===== config.mk =====
export PLATFORM = ihp-sg13g2
export DESIGN_NAME = tiny_host_ctrl
export DESIGN_NICKNAME = d
export VERILOG_FILES = /design/src/rtl/tiny_pkg.sv /design/src/rtl/beat_packer.sv /design/src/rtl/tiny_host_ctrl.sv
export SDC_FILE = /design/constraint.sdc
export NUM_CORES = 1
export LEC_CHECK = 0
export BUFFER_PORTS_ARGS = -buffer_cell sg13g2_buf_2
export CORE_ASPECT_RATIO = 0.6
export CORE_MARGIN = 22
export CORE_UTILIZATION = 25
export CTS_CLUSTER_SIZE = 4
export DETAILED_ROUTE_END_ITERATION = 7
export PLACE_DENSITY = 0.39
export SYNTH_ARGS = -nofsm -noshare
export SYNTH_HDL_FRONTEND = slang
export SYNTH_HIERARCHICAL = 1
export SYNTH_SLANG_ARGS = --single-unit

===== constraint.sdc =====
create_clock -name clk -period 1.8 [get_ports clk]
set_input_delay 0.18 -clock clk [delete_from_list [all_inputs] [get_ports clk]]
set_output_delay 0.18 -clock clk [all_outputs]
set_load 0.05 [all_outputs]

===== src/rtl/tiny_pkg.sv =====
// tiny_pkg: shared widths, command opcodes and controller states for the tiny host controller.
// No ports; imported by beat_packer and tiny_host_ctrl.
package tiny_pkg;
  localparam int ELEM_W = 198;
  localparam int ADDR_W = 6;
  localparam int BEAT_W = 33;
  localparam int BEATS = 6;
  localparam int CNT_W = 3;
  typedef enum logic [1:0] {
    OP_WRITE = 2'b00,
    OP_READ  = 2'b01,
    OP_RUN   = 2'b10,
    OP_NOP   = 2'b11
  } op_e;
  typedef enum logic [2:0] {
    S_IDLE,
    S_LOAD,
    S_WRITE,
    S_RADDR,
    S_SEND,
    S_RUN
  } state_e;
endpackage


===== src/rtl/beat_packer.sv =====
// beat_packer: 6x33-bit <-> 198-bit shift register with beat counter, used for both pack and unpack.
// Ports: clk/reset (async active-low); load_i/word_i parallel load (clears counter);
// shift_i/beat_i shift one beat in at the top while the lowest beat leaves;
// word_o low OUT_W bits of the register; last_o high while the counter sits on the final beat.
module beat_packer
  import tiny_pkg::*;
#(
  parameter int OUT_W = ELEM_W
) (
  input  logic              clk,
  input  logic              reset,
  input  logic              load_i,
  input  logic [ELEM_W-1:0] word_i,
  input  logic              shift_i,
  input  logic [BEAT_W-1:0] beat_i,
  output logic [OUT_W-1:0]  word_o,
  output logic              last_o
);
  logic [ELEM_W-1:0] word_q, word_d;
  logic [CNT_W-1:0] cnt_q, cnt_d;
  assign last_o = cnt_q == CNT_W'(BEATS - 1);
  assign word_o = word_q[OUT_W-1:0];
  // Beats enter at the top and move down, so after six shifts beat 0 sits in the lowest slice.
  always_comb begin
    word_d = load_i ? word_i : shift_i ? {beat_i, word_q[ELEM_W-1:BEAT_W]} : word_q;
    cnt_d = load_i ? '0 : shift_i ? (last_o ? '0 : cnt_q + 1'b1) : cnt_q;
  end
  always_ff @(posedge clk or negedge reset) begin
    if (!reset) begin
      word_q <= '0;
      cnt_q <= '0;
    end else begin
      word_q <= word_d;
      cnt_q <= cnt_d;
    end
  end
endmodule


===== src/rtl/tiny_host_ctrl.sv =====
// tiny_host_ctrl: host-side initiator that writes/reads 198-bit elements in the tiny core RAM
// as six 33-bit beats and launches pairing runs.
// Ports: clk, reset (async active-low); cmd_* command handshake; in_* write-beat handshake;
// out_* read-beat handshake; busy; core side sel/addr/w/data/go out, core_out/done in.
module tiny_host_ctrl
  import tiny_pkg::*;
#(
  parameter int RD_LAT = 1
) (
  input  logic              clk,
  input  logic              reset,
  input  logic              cmd_valid,
  output logic              cmd_ready,
  input  logic [1:0]        cmd_op,
  input  logic [ADDR_W-1:0] cmd_addr,
  input  logic              in_valid,
  output logic              in_ready,
  input  logic [BEAT_W-1:0] in_data,
  output logic              out_valid,
  input  logic              out_ready,
  output logic [BEAT_W-1:0] out_data,
  output logic              busy,
  output logic              sel,
  output logic [ADDR_W-1:0] addr,
  output logic              w,
  output logic [ELEM_W-1:0] data,
  output logic              go,
  input  logic [ELEM_W-1:0] core_out,
  input  logic              done
);
  localparam int LAT_W = $clog2(RD_LAT + 1);
  state_e state_q, state_d;
  logic [ADDR_W-1:0] addr_q, addr_d;
  logic [LAT_W-1:0] lat_q, lat_d;
  logic first_q;
  logic pack_shift, pack_last, unpack_load, unpack_shift, unpack_last;
  logic [ELEM_W-1:0] pack_word;
  assign pack_shift = state_q == S_LOAD && in_valid;
  assign unpack_load = state_q == S_RADDR && lat_q == LAT_W'(RD_LAT - 1);
  assign unpack_shift = state_q == S_SEND && out_ready;
  beat_packer #(.OUT_W(ELEM_W)) u_pack (
    .clk(clk),
    .reset(reset),
    .load_i(1'b0),
    .word_i('0),
    .shift_i(pack_shift),
    .beat_i(in_data),
    .word_o(pack_word),
    .last_o(pack_last)
  );
  // Zeros shift in behind the outgoing beats, so out_data returns to zero once the element is sent.
  beat_packer #(.OUT_W(BEAT_W)) u_unpack (
    .clk(clk),
    .reset(reset),
    .load_i(unpack_load),
    .word_i(core_out),
    .shift_i(unpack_shift),
    .beat_i('0),
    .word_o(out_data),
    .last_o(unpack_last)
  );
  always_comb begin
    state_d = state_q;
    addr_d = addr_q;
    lat_d = (state_q == S_RADDR && !unpack_load) ? lat_q + 1'b1 : '0;
    cmd_ready = state_q == S_IDLE;
    in_ready = state_q == S_LOAD;
    out_valid = state_q == S_SEND;
    busy = state_q != S_IDLE;
    sel = state_q == S_WRITE || state_q == S_RADDR;
    w = state_q == S_WRITE;
    addr = sel ? addr_q : '0;
    data = w ? pack_word : '0;
    go = state_q == S_RUN && first_q;
    case (state_q)
      S_IDLE: if (cmd_valid) begin
        addr_d = cmd_addr;
        state_d = cmd_op == OP_WRITE ? S_LOAD : cmd_op == OP_READ ? S_RADDR :
                  cmd_op == OP_RUN ? S_RUN : S_IDLE;
      end
      S_LOAD: if (pack_shift && pack_last) state_d = S_WRITE;
      S_WRITE: state_d = S_IDLE;
      S_RADDR: if (unpack_load) state_d = S_SEND;
      S_SEND: if (unpack_shift && unpack_last) state_d = S_IDLE;
      // first_q masks the go cycle so a done left high from a previous run is not taken.
      S_RUN: if (!first_q && done) state_d = S_IDLE;
      default: state_d = S_IDLE;
    endcase
  end
  always_ff @(posedge clk or negedge reset) begin
    if (!reset) begin
      state_q <= S_IDLE;
      addr_q <= '0;
      lat_q <= '0;
      first_q <= 1'b0;
    end else begin
      state_q <= state_d;
      addr_q <= addr_d;
      lat_q <= lat_d;
      first_q <= state_q == S_IDLE;
    end
  end
endmodule


* Yosys cells after proc, flatten, opt, wreduce, memory -nomap -nowiden
Index checks and enable logic that the tools add are counted.
Word-level totals: logic and storage cells 61, input port bits 245, output and inout bits 244, register bits 413
Operators by class: add/sub/neg operators 3, equality and inequality tests 14, bitwise operators 1, multiplexer cells 18, reduce and logical (&&, ||, !) cells 17
Operators with widths (count):
- 198-bit 2-to-1 mux | 3
- 3-bit 2-to-1 mux | 12
- 3-bit case mux with 5 select lines | 1
- 3-bit == test, second input constant | 4
- 1-bit logical AND | 8
- 2-bit by 1-bit inequality test with 1-bit output, second input constant | 4
- 3-bit by 1-bit adder with 3-bit output, second input constant | 2
- 3-bit by 2-bit == test with 1-bit output, second input constant | 2
- 6-bit 2-to-1 mux | 1
- 5-bit AND reduction | 1
- 3-bit by 1-bit == test with 1-bit output, second input constant | 1
- 3-bit logical NOT | 1
- 3-bit nonzero test | 1
- 2-bit by 1-bit == test with 1-bit output, second input constant | 1
- 2-bit == test, second input constant | 1
- 1-bit logical NOT | 2
- 2-bit logical NOT | 1
- 2-bit inequality test, second input constant | 1
- 2-bit AND reduction | 1
- 2-bit nonzero test | 1
- 1-bit adder, second input constant | 1
- 1-bit logical OR | 1
- 1-bit 2-to-1 mux | 1
- 1-bit NOT | 1

* Depth between registers and ports, before layout
Gate-level depths: netlist of the first run.
word-level depth 6, gate-level depth with buffers 9, mapped depth without buffers 6

* Cells and area by module
Netlist of the first run, hierarchy kept.
By module, submodules not included:
- beat_packer at u_unpack | sequential area each 9846.7 um^2, instances 1, area an instance 19256.2 um^2, cells an instance 1128
- beat_packer at u_pack | sequential area each 9846.7 um^2, instances 1, area an instance 19016.7 um^2, cells an instance 1095
- tiny_host_ctrl | sequential area each 489.9 um^2, instances 1, area an instance 3211.5 um^2, cells an instance 277

* Worst setup path after synthesis of the first run
No wires, ideal clock.
path type flip-flop to flip-flop, start register state_q[2], end register u_pack.word_q[100] (netlist: u_pack/word_o[100]), cell stages (with the launch flop) 10, data required time 1673 ps, path slack 122 ps, buffers on the path 5, data arrival time 1552 ps, library setup time 127 ps, period minus slack after synthesis 1678 ps, cell sequence dfrbpq_1 -> buf_2 -> nor3_1 -> and2_1 -> buf_8 -> buf_16 -> buf_16 -> buf_16 -> a21oi_2 -> o21ai_1
On the way: word-level cells in the longest chain between the ends 2
RTL lines:
- start: declaration | line tiny_host_ctrl.sv:32 | state_e state_q, state_d;
- start signal: assignment | line tiny_host_ctrl.sv:97 | state_q <= state_d;
- 3-bit by 1-bit == test with 1-bit output
- via in_ready | line tiny_host_ctrl.sv:17 | output logic in_ready,
- 1-bit logical AND | line tiny_host_ctrl.sv:38 | assign pack_shift = state_q == S_LOAD && in_valid;
- via pack_shift | line tiny_host_ctrl.sv:36 | logic pack_shift, pack_last, unpack_load, unpack_shift, unpack_last;
- end signal: assignment | line beat_packer.sv:33 | word_q <= word_d;
- end: declaration | line beat_packer.sv:19 | logic [ELEM_W-1:0] word_q, word_d;
The timed path passes the listed nets, and every way through them passes these cells. A chain may end at the register's enable or synchronous reset.

* Worst setup path in the final report of the first run
start register state_q[1], end register u_unpack.word_q[190]
On the way: word-level cells in the longest chain between the ends 3, elaborated cells on any way between the ends 6, those cells by class eq/ne: 2; mux: 1; reduce/logical: 3
RTL lines:
- 3-bit == test | line tiny_host_ctrl.sv:40 | assign unpack_shift = state_q == S_SEND && out_ready;
- 1-bit logical AND | line tiny_host_ctrl.sv:40
- via unpack_shift | line tiny_host_ctrl.sv:36
- 2-bit nonzero test (no line)
- end signal: assignment | line beat_packer.sv:33
- end: declaration | line beat_packer.sv:19
The timed path passes the listed nets, and every way through them passes these cells.

==> flow_metrics.tcl, run 1 <==
set metrics [dict create \
    drive_gt1_share_pct 25.18 \
    insertion_delay_ns 0.36 \
    place_congestion 0.5308 \
    avgSynthCellArea_um2 16.59 \
    layoutNonFillerInstCount 3717 \
    dr_wl_metal4_um 1218 \
    antenna_found_initial 0 \
    cp_max_fo 8 \
    ioPinCount 489 \
    routedLengthmetal2_um 59150 \
    power_density_nw_per_um2 754.1 \
    regArea_um2 20190 \
    via_per_inst 5.511 \
    grt_pass1_wl_um 179200 \
    ys_seq_area_share_pct 48.65 \
    synthMuxAreaShare_pct 0.2624 \
    grt.overflow.total 0 \
    synth_compound_area_share_pct 20.20 \
    synthXorXnorAreaFrac_pct 0.06998 \
    port_buffers 488 \
    die-area_um2 204900 \
    synth_area_um2 41480 \
    ys.warnings.count 5 \
    hpwlAfterDp_um 101500 \
    rsz0062_at_grt "true" \
    cp.required_ns 2.03 \
    hold_violations 0 \
    multi_input_area_um2 17220 \
    fin_skew_ns 0.008173 \
    violations "fanout limit" \
    outcome "complete, but fails checks" \
    setup_viol_count_final 0 \
    pre_cts_ws_ns 0.1463 \
    numCtsBuffers 120 \
    synthToLayoutAreaGrowth_pct 39.45 \
    synth_cell_type_count 31 \
    drv_cap 0 \
    synth_ff_type "dfrbpq_1" \
    irDropWorstVdd_mv 25.14 \
    drtIter0Drc 723 \
    syn_inst 2500 \
    period_needed_ns 1.639 \
    crit_chain "buf_1, nor2_2, and2_1, and2_1, buf_16, buf_2, buf_8, buf_1, buf_1, nor2b_1, a21oi_1, o21ai_1" \
    clk_pin_slew_worst_paths_ns 0.02 \
    cts_max_path_buffers 3 \
    leakagePower_nw 7167 \
    firstDrtPassIters 4 \
    fmax_ghz 0.6102 \
    wl_metal3_um 66540 \
    drc 0 \
    slew_headroom_pct 85.50 \
    drv_fanout 1 \
    dp_cells 3345 \
    finalHoldWorstSlack_ns 0.1113 \
    synth-simple-area-share_pct 20.89 \
    core_um2 164900 \
    period_share_pct 91.04 \
    track_usage_pct 7.908 \
    die_x_um 569.9 \
    nets 3955 \
    endpoint_kind "flip-flop" \
    synth_top_area_cell "dfrbpq_1" \
    routed_wl_um 126900 \
    final_util_pct 35.08 \
    min_path_type "input port to flip-flop" \
    die_h_um 359.5 \
    tightest_slew_ns 0.3636 \
    start_util_pct 25.16 \
    synth_comb_area_leader "simple AND/OR/NAND/NOR gates" \
    nWellTaps 0 \
    wl_per_cell_um 34.14 \
    finalMaxSlewViolations 0 \
    cpMostUsedCell "buf_1" \
    post_dp_cell_area_um2 46640 \
    cp_slowest_cell "dfrbpq_2" \
    grt_max_degree 400 \
    ys_seq_elements 412 \
    crit_arrival_ns 1.87 \
    grt_pass1_vias 21550 \
    ant_nets 0 \
    yosys-top-cells-area "dfrbpq_1, o21ai_1, nor2b_1" \
    cp-start-kind "flip-flop" \
    stdcell_area_um2 57850 \
    cts_max_level 4 \
    worst_slack_ns 0.1612 \
    slowest_delay_ns 0.20 \
    vias 20490 \
    top_layer "Metal4" \
    crit_type "flip-flop to flip-flop" \
    yosysTopAreaCellShare_pct 48.65 \
    cts_tree "built" \
    fillCellCount 10580 \
    setup_tns_ns 0 \
    clock-root-buffer "buf_16" \
    antennaDiodeCount 0 \
    row_count 83 \
    total_power_mw 43.62 \
    clock-sinks 412 \
]
synthesized netlist by cell type, drive strengths merged (3+ instances only):
cell,n
dfrbpq,412
nand2,404
a21oi,402
o21ai,399
nor2b,396
buf,237
and2,208
inv,8
mux2,6
nor3,5
nor2,4
nand2b,3
critical path: cells and delay by family, from the launching register on:
| kind | cells | cell delay [ns] |
|---|---|---|
| buf+inv | 6 | 0.77 |
| compound gates | 2 | 0.14 |
| simple gates | 4 | 0.41 |
| flops | 1 | 0.20 |
cells in the final DEF, fill, tap and decap left out, types with 200 or more instances in the layout:
cell type	synthesis	layout
nor2b_1	396	396
dlygate4sd3_1	0	239
o21ai_1	399	399
tielo	1	232
buf_2	58	438
a21oi_1	202	202
a21oi_2	200	200
dfrbpq_1	412	410
buf_1	55	272
nand2_1	402	402
logic make-up (layout without fill, tap and decap cells):
family          count (synthesis)  in the layout
compound gates                803            803
mux                             6              6
simple gates                 1031           1031
xor+xnor                        2              2
flops                         412            412
other cells                     1            232
buf+inv                       245           1231
path summary, 6_finish.rpt:
check / from / end / slack, ns / cells after the start
setup / recovery: state_q[1] / u_unpack/word_q[190] / 0.16 / 12
hold / removal: in_valid / state_q[1] / 0.11 / 4
setup reg to reg: state_q[1] / u_unpack/word_q[190] / 0.16 / 12
hold reg to reg: u_pack/cnt_q[2] / u_pack/cnt_q[2] / 0.31 / 2
max in group asynchronous: reset / u_unpack/word_q[64] / 0.91 / 4
min in group asynchronous: reset / u_pack/word_o[86] / 0.30 / 2
area by class of cell:
class	instances	area share (%)
Clock buffer	129	10.11
Inverter	8	0.08468
Multi-Input combinational cell	1842	29.76
Sequential cell	412	34.90
Tie cell	232	2.911
Timing Repair Buffer	1094	22.24
layer usage:
layer / up-vias / GRT usage, %
Metal4: 0 / 0.05326
Metal5: - / 0
Metal3: 184 / 15.32
Metal2: 9472 / 16.27
Metal1: 10830 / -
sequential cells by signal (all words and copies together) (netlist names):
register	count
first_q	1
u_unpack/word_q	198
u_pack/word_o	198
state_q	3
u_unpack/cnt_q	3
addr_q	6
u_pack/cnt_q	3
timing repair:
| item | in CTS | in global routing |
|---|---|---|
| resized for setup | 113 | 113 |
| hold endpoints to repair | 238 | 0 |
| hold buffers | 239 | 0 |
| pin swaps | 1 | 1 |
| setup endpoints to repair | 174 | 145 |
| setup buffers | 0 | 4 |
power breakdown:
group / switching [mW] / internal (mW)
sequential: 1.95 / 16.5
combinational: 6.15 / 4.74
clock: 3.98 / 10.3
total: 12.1 / 31.5
No activity file was read; power rests on OpenSTA's default activity.
==> inputs of run 2 (changes only) <==
- CORE_MARGIN: 22 -> 25
==> run 2 against run 1 <==
Compared with the run above: worst hold slack improved by 0.0069 ns; sequential share of layout area is 0.59 points higher; combinational power decreased by 4%; largest power group unchanged; register-to-register slack improved by 0.07 ns; critical path type is now flip-flop to output port; fmax rose by 2.9%; cell area down 1.7%; the run still ends with fanout limit unresolved; critical path depth down 4; highest routed layer is now Metal5; critical endpoint is now data[195]; first-iteration DRC count up 21%; clock skew is 0.0044 ns higher.
==> flow_metrics.tcl, run 2 (synthesized netlist as in run 1, its figures left out) <==
set metrics [dict create \
    outcome "complete, but fails checks" \
    violations "fanout limit" \
    power.internal_mw 31.22 \
    fmax_ghz 0.6277 \
    setup_viol_count_final 0 \
    nets 3961 \
    hold_end "state_q[1]" \
    drv_cap 0 \
    track_usage_pct 7.702 \
    cts_tree "built" \
    cp_max_fo 8 \
    cp_slowest_cell "dfrbpq_2" \
    endpoint_kind "output port" \
    slew_headroom_pct 81.02 \
    drv_fanout 1 \
    drtIter0Drc 874 \
    grt.overflow.total 0 \
    numCtsBuffers 120 \
    total_power_mw 43.28 \
    place_congestion 0.5194 \
    pwr-share-seq_pct 42.6 \
    power_density_nw_per_um2 760.8 \
    wl_metal3_um 66380 \
    start_util_pct 25.18 \
    antenna_found_initial 0 \
    drc 0 \
    comb_power_share_pct 24.3 \
    crit_type "flip-flop to output port" \
    via_per_inst 5.501 \
    row_count 83 \
    nWellTaps 0 \
    worstHoldStart "in_valid" \
    core_um2 164800 \
    hpwlAfterDp_um 102700 \
    r2r-start "state_q[0]" \
    insertion_delay_ns 0.36 \
    clk_pin_slew_worst_paths_ns 0.02 \
    swShare_pct 27.83 \
    crit_chain "inv_4, nor3_2, buf_8, buf_8, buf_1, buf_4, and2_1, buf_2" \
    vias 20480 \
    die_h_um 365.5 \
    die-area_um2 210500 \
    holdPathStages 4 \
    cp-start-kind "flip-flop" \
    crit_buf_inv 6 \
    antennaDiodeCount 0 \
    dr_wl_metal4_um 1309 \
    crit_arrival_ns 1.41 \
    r2r_setup_slack_ns 0.23 \
    finalMaxSlewViolations 0 \
    mostFrequentLayoutCell "buf_2" \
    period_needed_ns 1.593 \
    routed_wl_um 127700 \
    synthToLayoutAreaGrowth_pct 37.13 \
    ioPinCount 489 \
    grt_max_degree 400 \
    leakagePower_nw 7176 \
    crit_family "buffers and inverters" \
    power_switching_mw 12.05 \
    hold_violations 0 \
    rsz0062_at_grt "true" \
    clock-sinks 412 \
    wl_per_cell_um 34.30 \
    pwr-share-clk_pct 33.1 \
    dp_cells 3354 \
    ant_nets 0 \
    period_share_pct 88.51 \
    grt_pass1_vias 21360 \
    firstDrtPassIters 4 \
    grt_pass1_wl_um 179900 \
    clock-root-buffer "buf_16" \
    cp.required_ns 1.62 \
    fin_skew_ns 0.01257 \
    routedLengthmetal2_um 59960 \
    port_buffers 488 \
    tightest_slew_ns 0.4760 \
    drive_gt1_share_pct 24.85 \
    min_path_type "input port to flip-flop" \
    cts_max_path_buffers 3 \
    finalHoldWorstSlack_ns 0.1182 \
    die_x_um 575.9 \
    slowest_delay_ns 0.22 \
    cpMostUsedCell "buf_8" \
    cts_max_level 4 \
    irDropWorstVdd_mv 12.14 \
    setup_tns_ns 0 \
    final_cell_mix "buf_2, dfrbpq_1, nand2_1, o21ai_1, nor2b_1" \
    reg2reg_depth 10 \
    layoutNonFillerInstCount 3723 \
    r2r_end "u_pack/word_o[98]" \
]
run 2: worst reg2reg max path, stage delays in order (launching register included):
cell and delay, ns:
dfrbpq_2 0.22, inv_1 0.06, nor3_1 0.14, and2_1 0.16, buf_8 0.12, buf_2 0.13
buf_2 0.12, buf_1 0.22, buf_8 0.14, a21oi_2 0.05, o21ai_1 0.08
run 2: layer usage:
metal / track usage, % / share of wire (%) / vias to the layer above
Metal1: - / - / 10850
Metal2: 15.92 / 47 / 9426
Metal3: 14.87 / 52 / 202
Metal4: 0.03944 / 1.0 / 2
Metal5: 0 / 0.039 / -
run 2: power groups by stage:
stage	Sequential, mW	Clock [mW]	Combinational [mW]
2_1_floorplan	17.3	0	8.49
3_3_place_gp	18.7	0	9.93
3_5_place_dp	18.7	0	10.0
4_1_cts	18.6	14.5	10.4
5_1_grt	18.9	14.9	11.6
6_report	18.4	14.3	10.5
run 2: cell type report:
type                    instances  area, um^2
inverters                       8       48.99
clock buffers                 129        5851
fillers                     10680      107900
multi-input cells            1842       17190
flip-flops and latches        412       20190
repair buffers               1100       11920
tie cells                     232        1684
run 2: stage by stage:
step	instance area [um^2]	setup WS, ns	utilization (%)
final	56890	0.2068	34.53
after global routing	56890	-0.01018	34.53
after CTS	56650	-0.002664	34.39
after detailed placement	46710	0.1360	28.35
after global placement	46700	0.2873	28.34
after floorplan	43160	0.1217	-
run 2: what timing repair did:
item                       4_1_cts  5_1_grt
hold endpoints to repair       238        0
resized for setup               32       44
setup buffers                    1        0
pin swaps                        0        1
setup endpoints to repair      104      144
hold buffers                   239        0
gates cloned                     0        0
run 2: worst max path at each step:
stage                     startpoint                 end  slack, ns  cells past startpoint
after global routing      state_q[1]           data[119]      -0.01                      7
after CTS                 state_q[1]            data[27]     -0.003                      7
final                     state_q[1]           data[195]       0.21                      8
after detailed placement  state_q[0]   u_pack/word_o[95]       0.14                     10
after global placement    state_q[0]  u_pack/word_o[140]       0.29                     10
after floorplan           state_q[2]  u_pack/word_o[100]       0.12                      9
==> inputs of run 3 (changes only) <==
- CORE_ASPECT_RATIO: 0.6 -> default
- CORE_MARGIN: 25 -> 17
==> run 3 against run 2 <==
Compared with the run above: the run still ends with fanout limit unresolved; non-clock buffer count shrank 17; via count is 2.4% lower; clock skew up 0.0011 ns; combinational power hardly changed; fmax down 1.6%; sequential power barely moved; largest cell class unchanged.
==> flow_metrics.tcl, run 3 (synthesized netlist as in run 1, its figures left out) <==
set metrics [dict create \
    die-area_um2 194800 \
    grt.overflow.total 0 \
    cts_max_path_buffers 3 \
    drtIter0Drc 871 \
    insertion_delay_ns 0.35 \
    port_buffers 488 \
    leakagePower_nw 7180 \
    cts_max_level 4 \
    clock-sinks 412 \
    violations "fanout limit" \
    dp_cells 3343 \
    grt_pass1_vias 21080 \
    comb_power_share_pct 24.2 \
    drv_fanout 1 \
    use_metal2_pct 16.77 \
    fillCellCount 10640 \
    cp_max_fo 8 \
    fin_skew_ns 0.01369 \
    place_congestion 0.5399 \
    nWellTaps 0 \
    finalHoldWorstSlack_ns 0.07182 \
    setup_viol_count_final 0 \
    antenna_found_initial 0 \
    antennaDiodeCount 0 \
    power.internal_mw 31.14 \
    power_switching_mw 11.51 \
    crit_end "data[139]" \
    drive_gt1_share_pct 24.66 \
    power_density_nw_per_um2 752.1 \
    irDropWorstVdd_mv 12.85 \
    finalMaxSlewViolations 0 \
    grt_max_degree 400 \
    endpoint_kind "output port" \
    clk_pin_slew_worst_paths_ns 0.02 \
    outcome "complete, but fails checks" \
    min_path_type "input port to flip-flop" \
    numCtsBuffers 120 \
    vias 19990 \
    worst_slack_ns 0.1804 \
    firstDrtPassIters 4 \
    row_count 107 \
    post_dp_cell_area_um2 46610 \
    cp.required_ns 1.62 \
    total_power_mw 42.65 \
    cts_tree "built" \
    use_metal4_pct 0.03621 \
    hpwlAfterDp_um 90110 \
    reg2reg_depth 10 \
    clock-root-buffer "buf_16" \
    wl_per_cell_um 30.83 \
    fmax_ghz 0.6174 \
    pwr-share-clk_pct 33.4 \
    routed_wl_um 114300 \
    grt_pass1_wl_um 166100 \
    drv_cap 0 \
    use_metal3_pct 13.45 \
    rsz0062_at_grt "true" \
    slew_headroom_pct 74.79 \
    drc 0 \
    synthToLayoutAreaGrowth_pct 36.71 \
    swShare_pct 26.98 \
    final_cell_mix "buf_2, dfrbpq_1, nand2_1, o21ai_1, nor2b_1" \
    pre_cts_ws_ns 0.02343 \
    setup_tns_ns 0 \
    r2r-start "state_q[0]" \
    die_h_um 441.4 \
    mostFrequentLayoutCell "buf_2" \
    ant_nets 0 \
    start_util_pct 25.20 \
    core_um2 164600 \
    grt-busiest-layer "Metal2" \
    ioPinCount 489 \
    crit_type "flip-flop to output port" \
    pwr-share-seq_pct 42.4 \
    crit_arrival_ns 1.44 \
    cp-start-kind "flip-flop" \
    r2r_end "u_pack/word_o[46]" \
    final_util_pct 34.45 \
    stdcell_area_um2 56710 \
    die_x_um 441.4 \
    crit_start "state_q[0]" \
    r2r_setup_slack_ns 0.21 \
    period_needed_ns 1.620 \
    track_usage_pct 7.499 \
    hold_violations 0 \
    via_per_inst 5.393 \
    layoutNonFillerInstCount 3706 \
    nets 3944 \
    period_share_pct 89.98 \
    tightest_slew_ns 0.6322 \
]
-- run 3: timing repair --
action	CTS	global route
resized for setup	18	81
pin swaps	0	2
hold buffers	231	1
setup buffers	0	2
endpoints found under the hold margin	231	1
endpoints found under the setup margin	82	169
-- run 3: how the worst min path moves through the flow --
stage / start / to / cells after the start
after detailed placement: u_unpack/cnt_q[2] / u_unpack/cnt_q[2] / 2
final: in_data[16] / u_pack/word_o[181] / 3
after floorplan: reset / addr_q[0] / 0
after CTS: core_out[175] / u_unpack/word_q[175] / 3
after global routing: in_data[16] / u_pack/word_o[181] / 3
after global placement: u_pack/cnt_q[2] / u_pack/cnt_q[2] / 2
-- run 3: power by group through the flow --
stage | Combinational (mW) | Sequential (mW) | Clock (mW)
after floorplan | 8.49 | 17.3 | 0
after global placement | 9.79 | 18.4 | 0
after detailed placement | 9.88 | 18.4 | 0
after CTS | 10.2 | 18.3 | 14.4
after global routing | 11.4 | 18.6 | 14.9
final | 10.3 | 18.1 | 14.2
-- run 3: final cells by class --
class / instances / area (um^2) / area share, %
tie cells: 232 / 1684 / 2.969
multi-input cells: 1842 / 17190 / 30.32
clock buffers: 129 / 5851 / 10.32
inverters: 8 / 45.36 / 0.07998
repair buffers: 1083 / 11750 / 20.72
flip-flops and latches: 412 / 20190 / 35.59
-- run 3: critical path: stages, from the launching register on --
cell and delay, ns:
dfrbpq_1 0.23, nor3_2 0.15, buf_8 0.13, buf_2 0.11, buf_2 0.12, and2_1 0.16
buf_2 0.18
-- run 3: routing by layer --
| layer | part of all wire [%] | up-vias | wire length (um) |
|---|---|---|---|
| Metal4 | 1.2 | 2 | 1324 |
| Metal3 | 49 | 190 | 56480 |
| Metal5 | 0.0018 | - | 2 |
| Metal2 | 49 | 8975 | 56460 |
| Metal1 | - | 10820 | - |
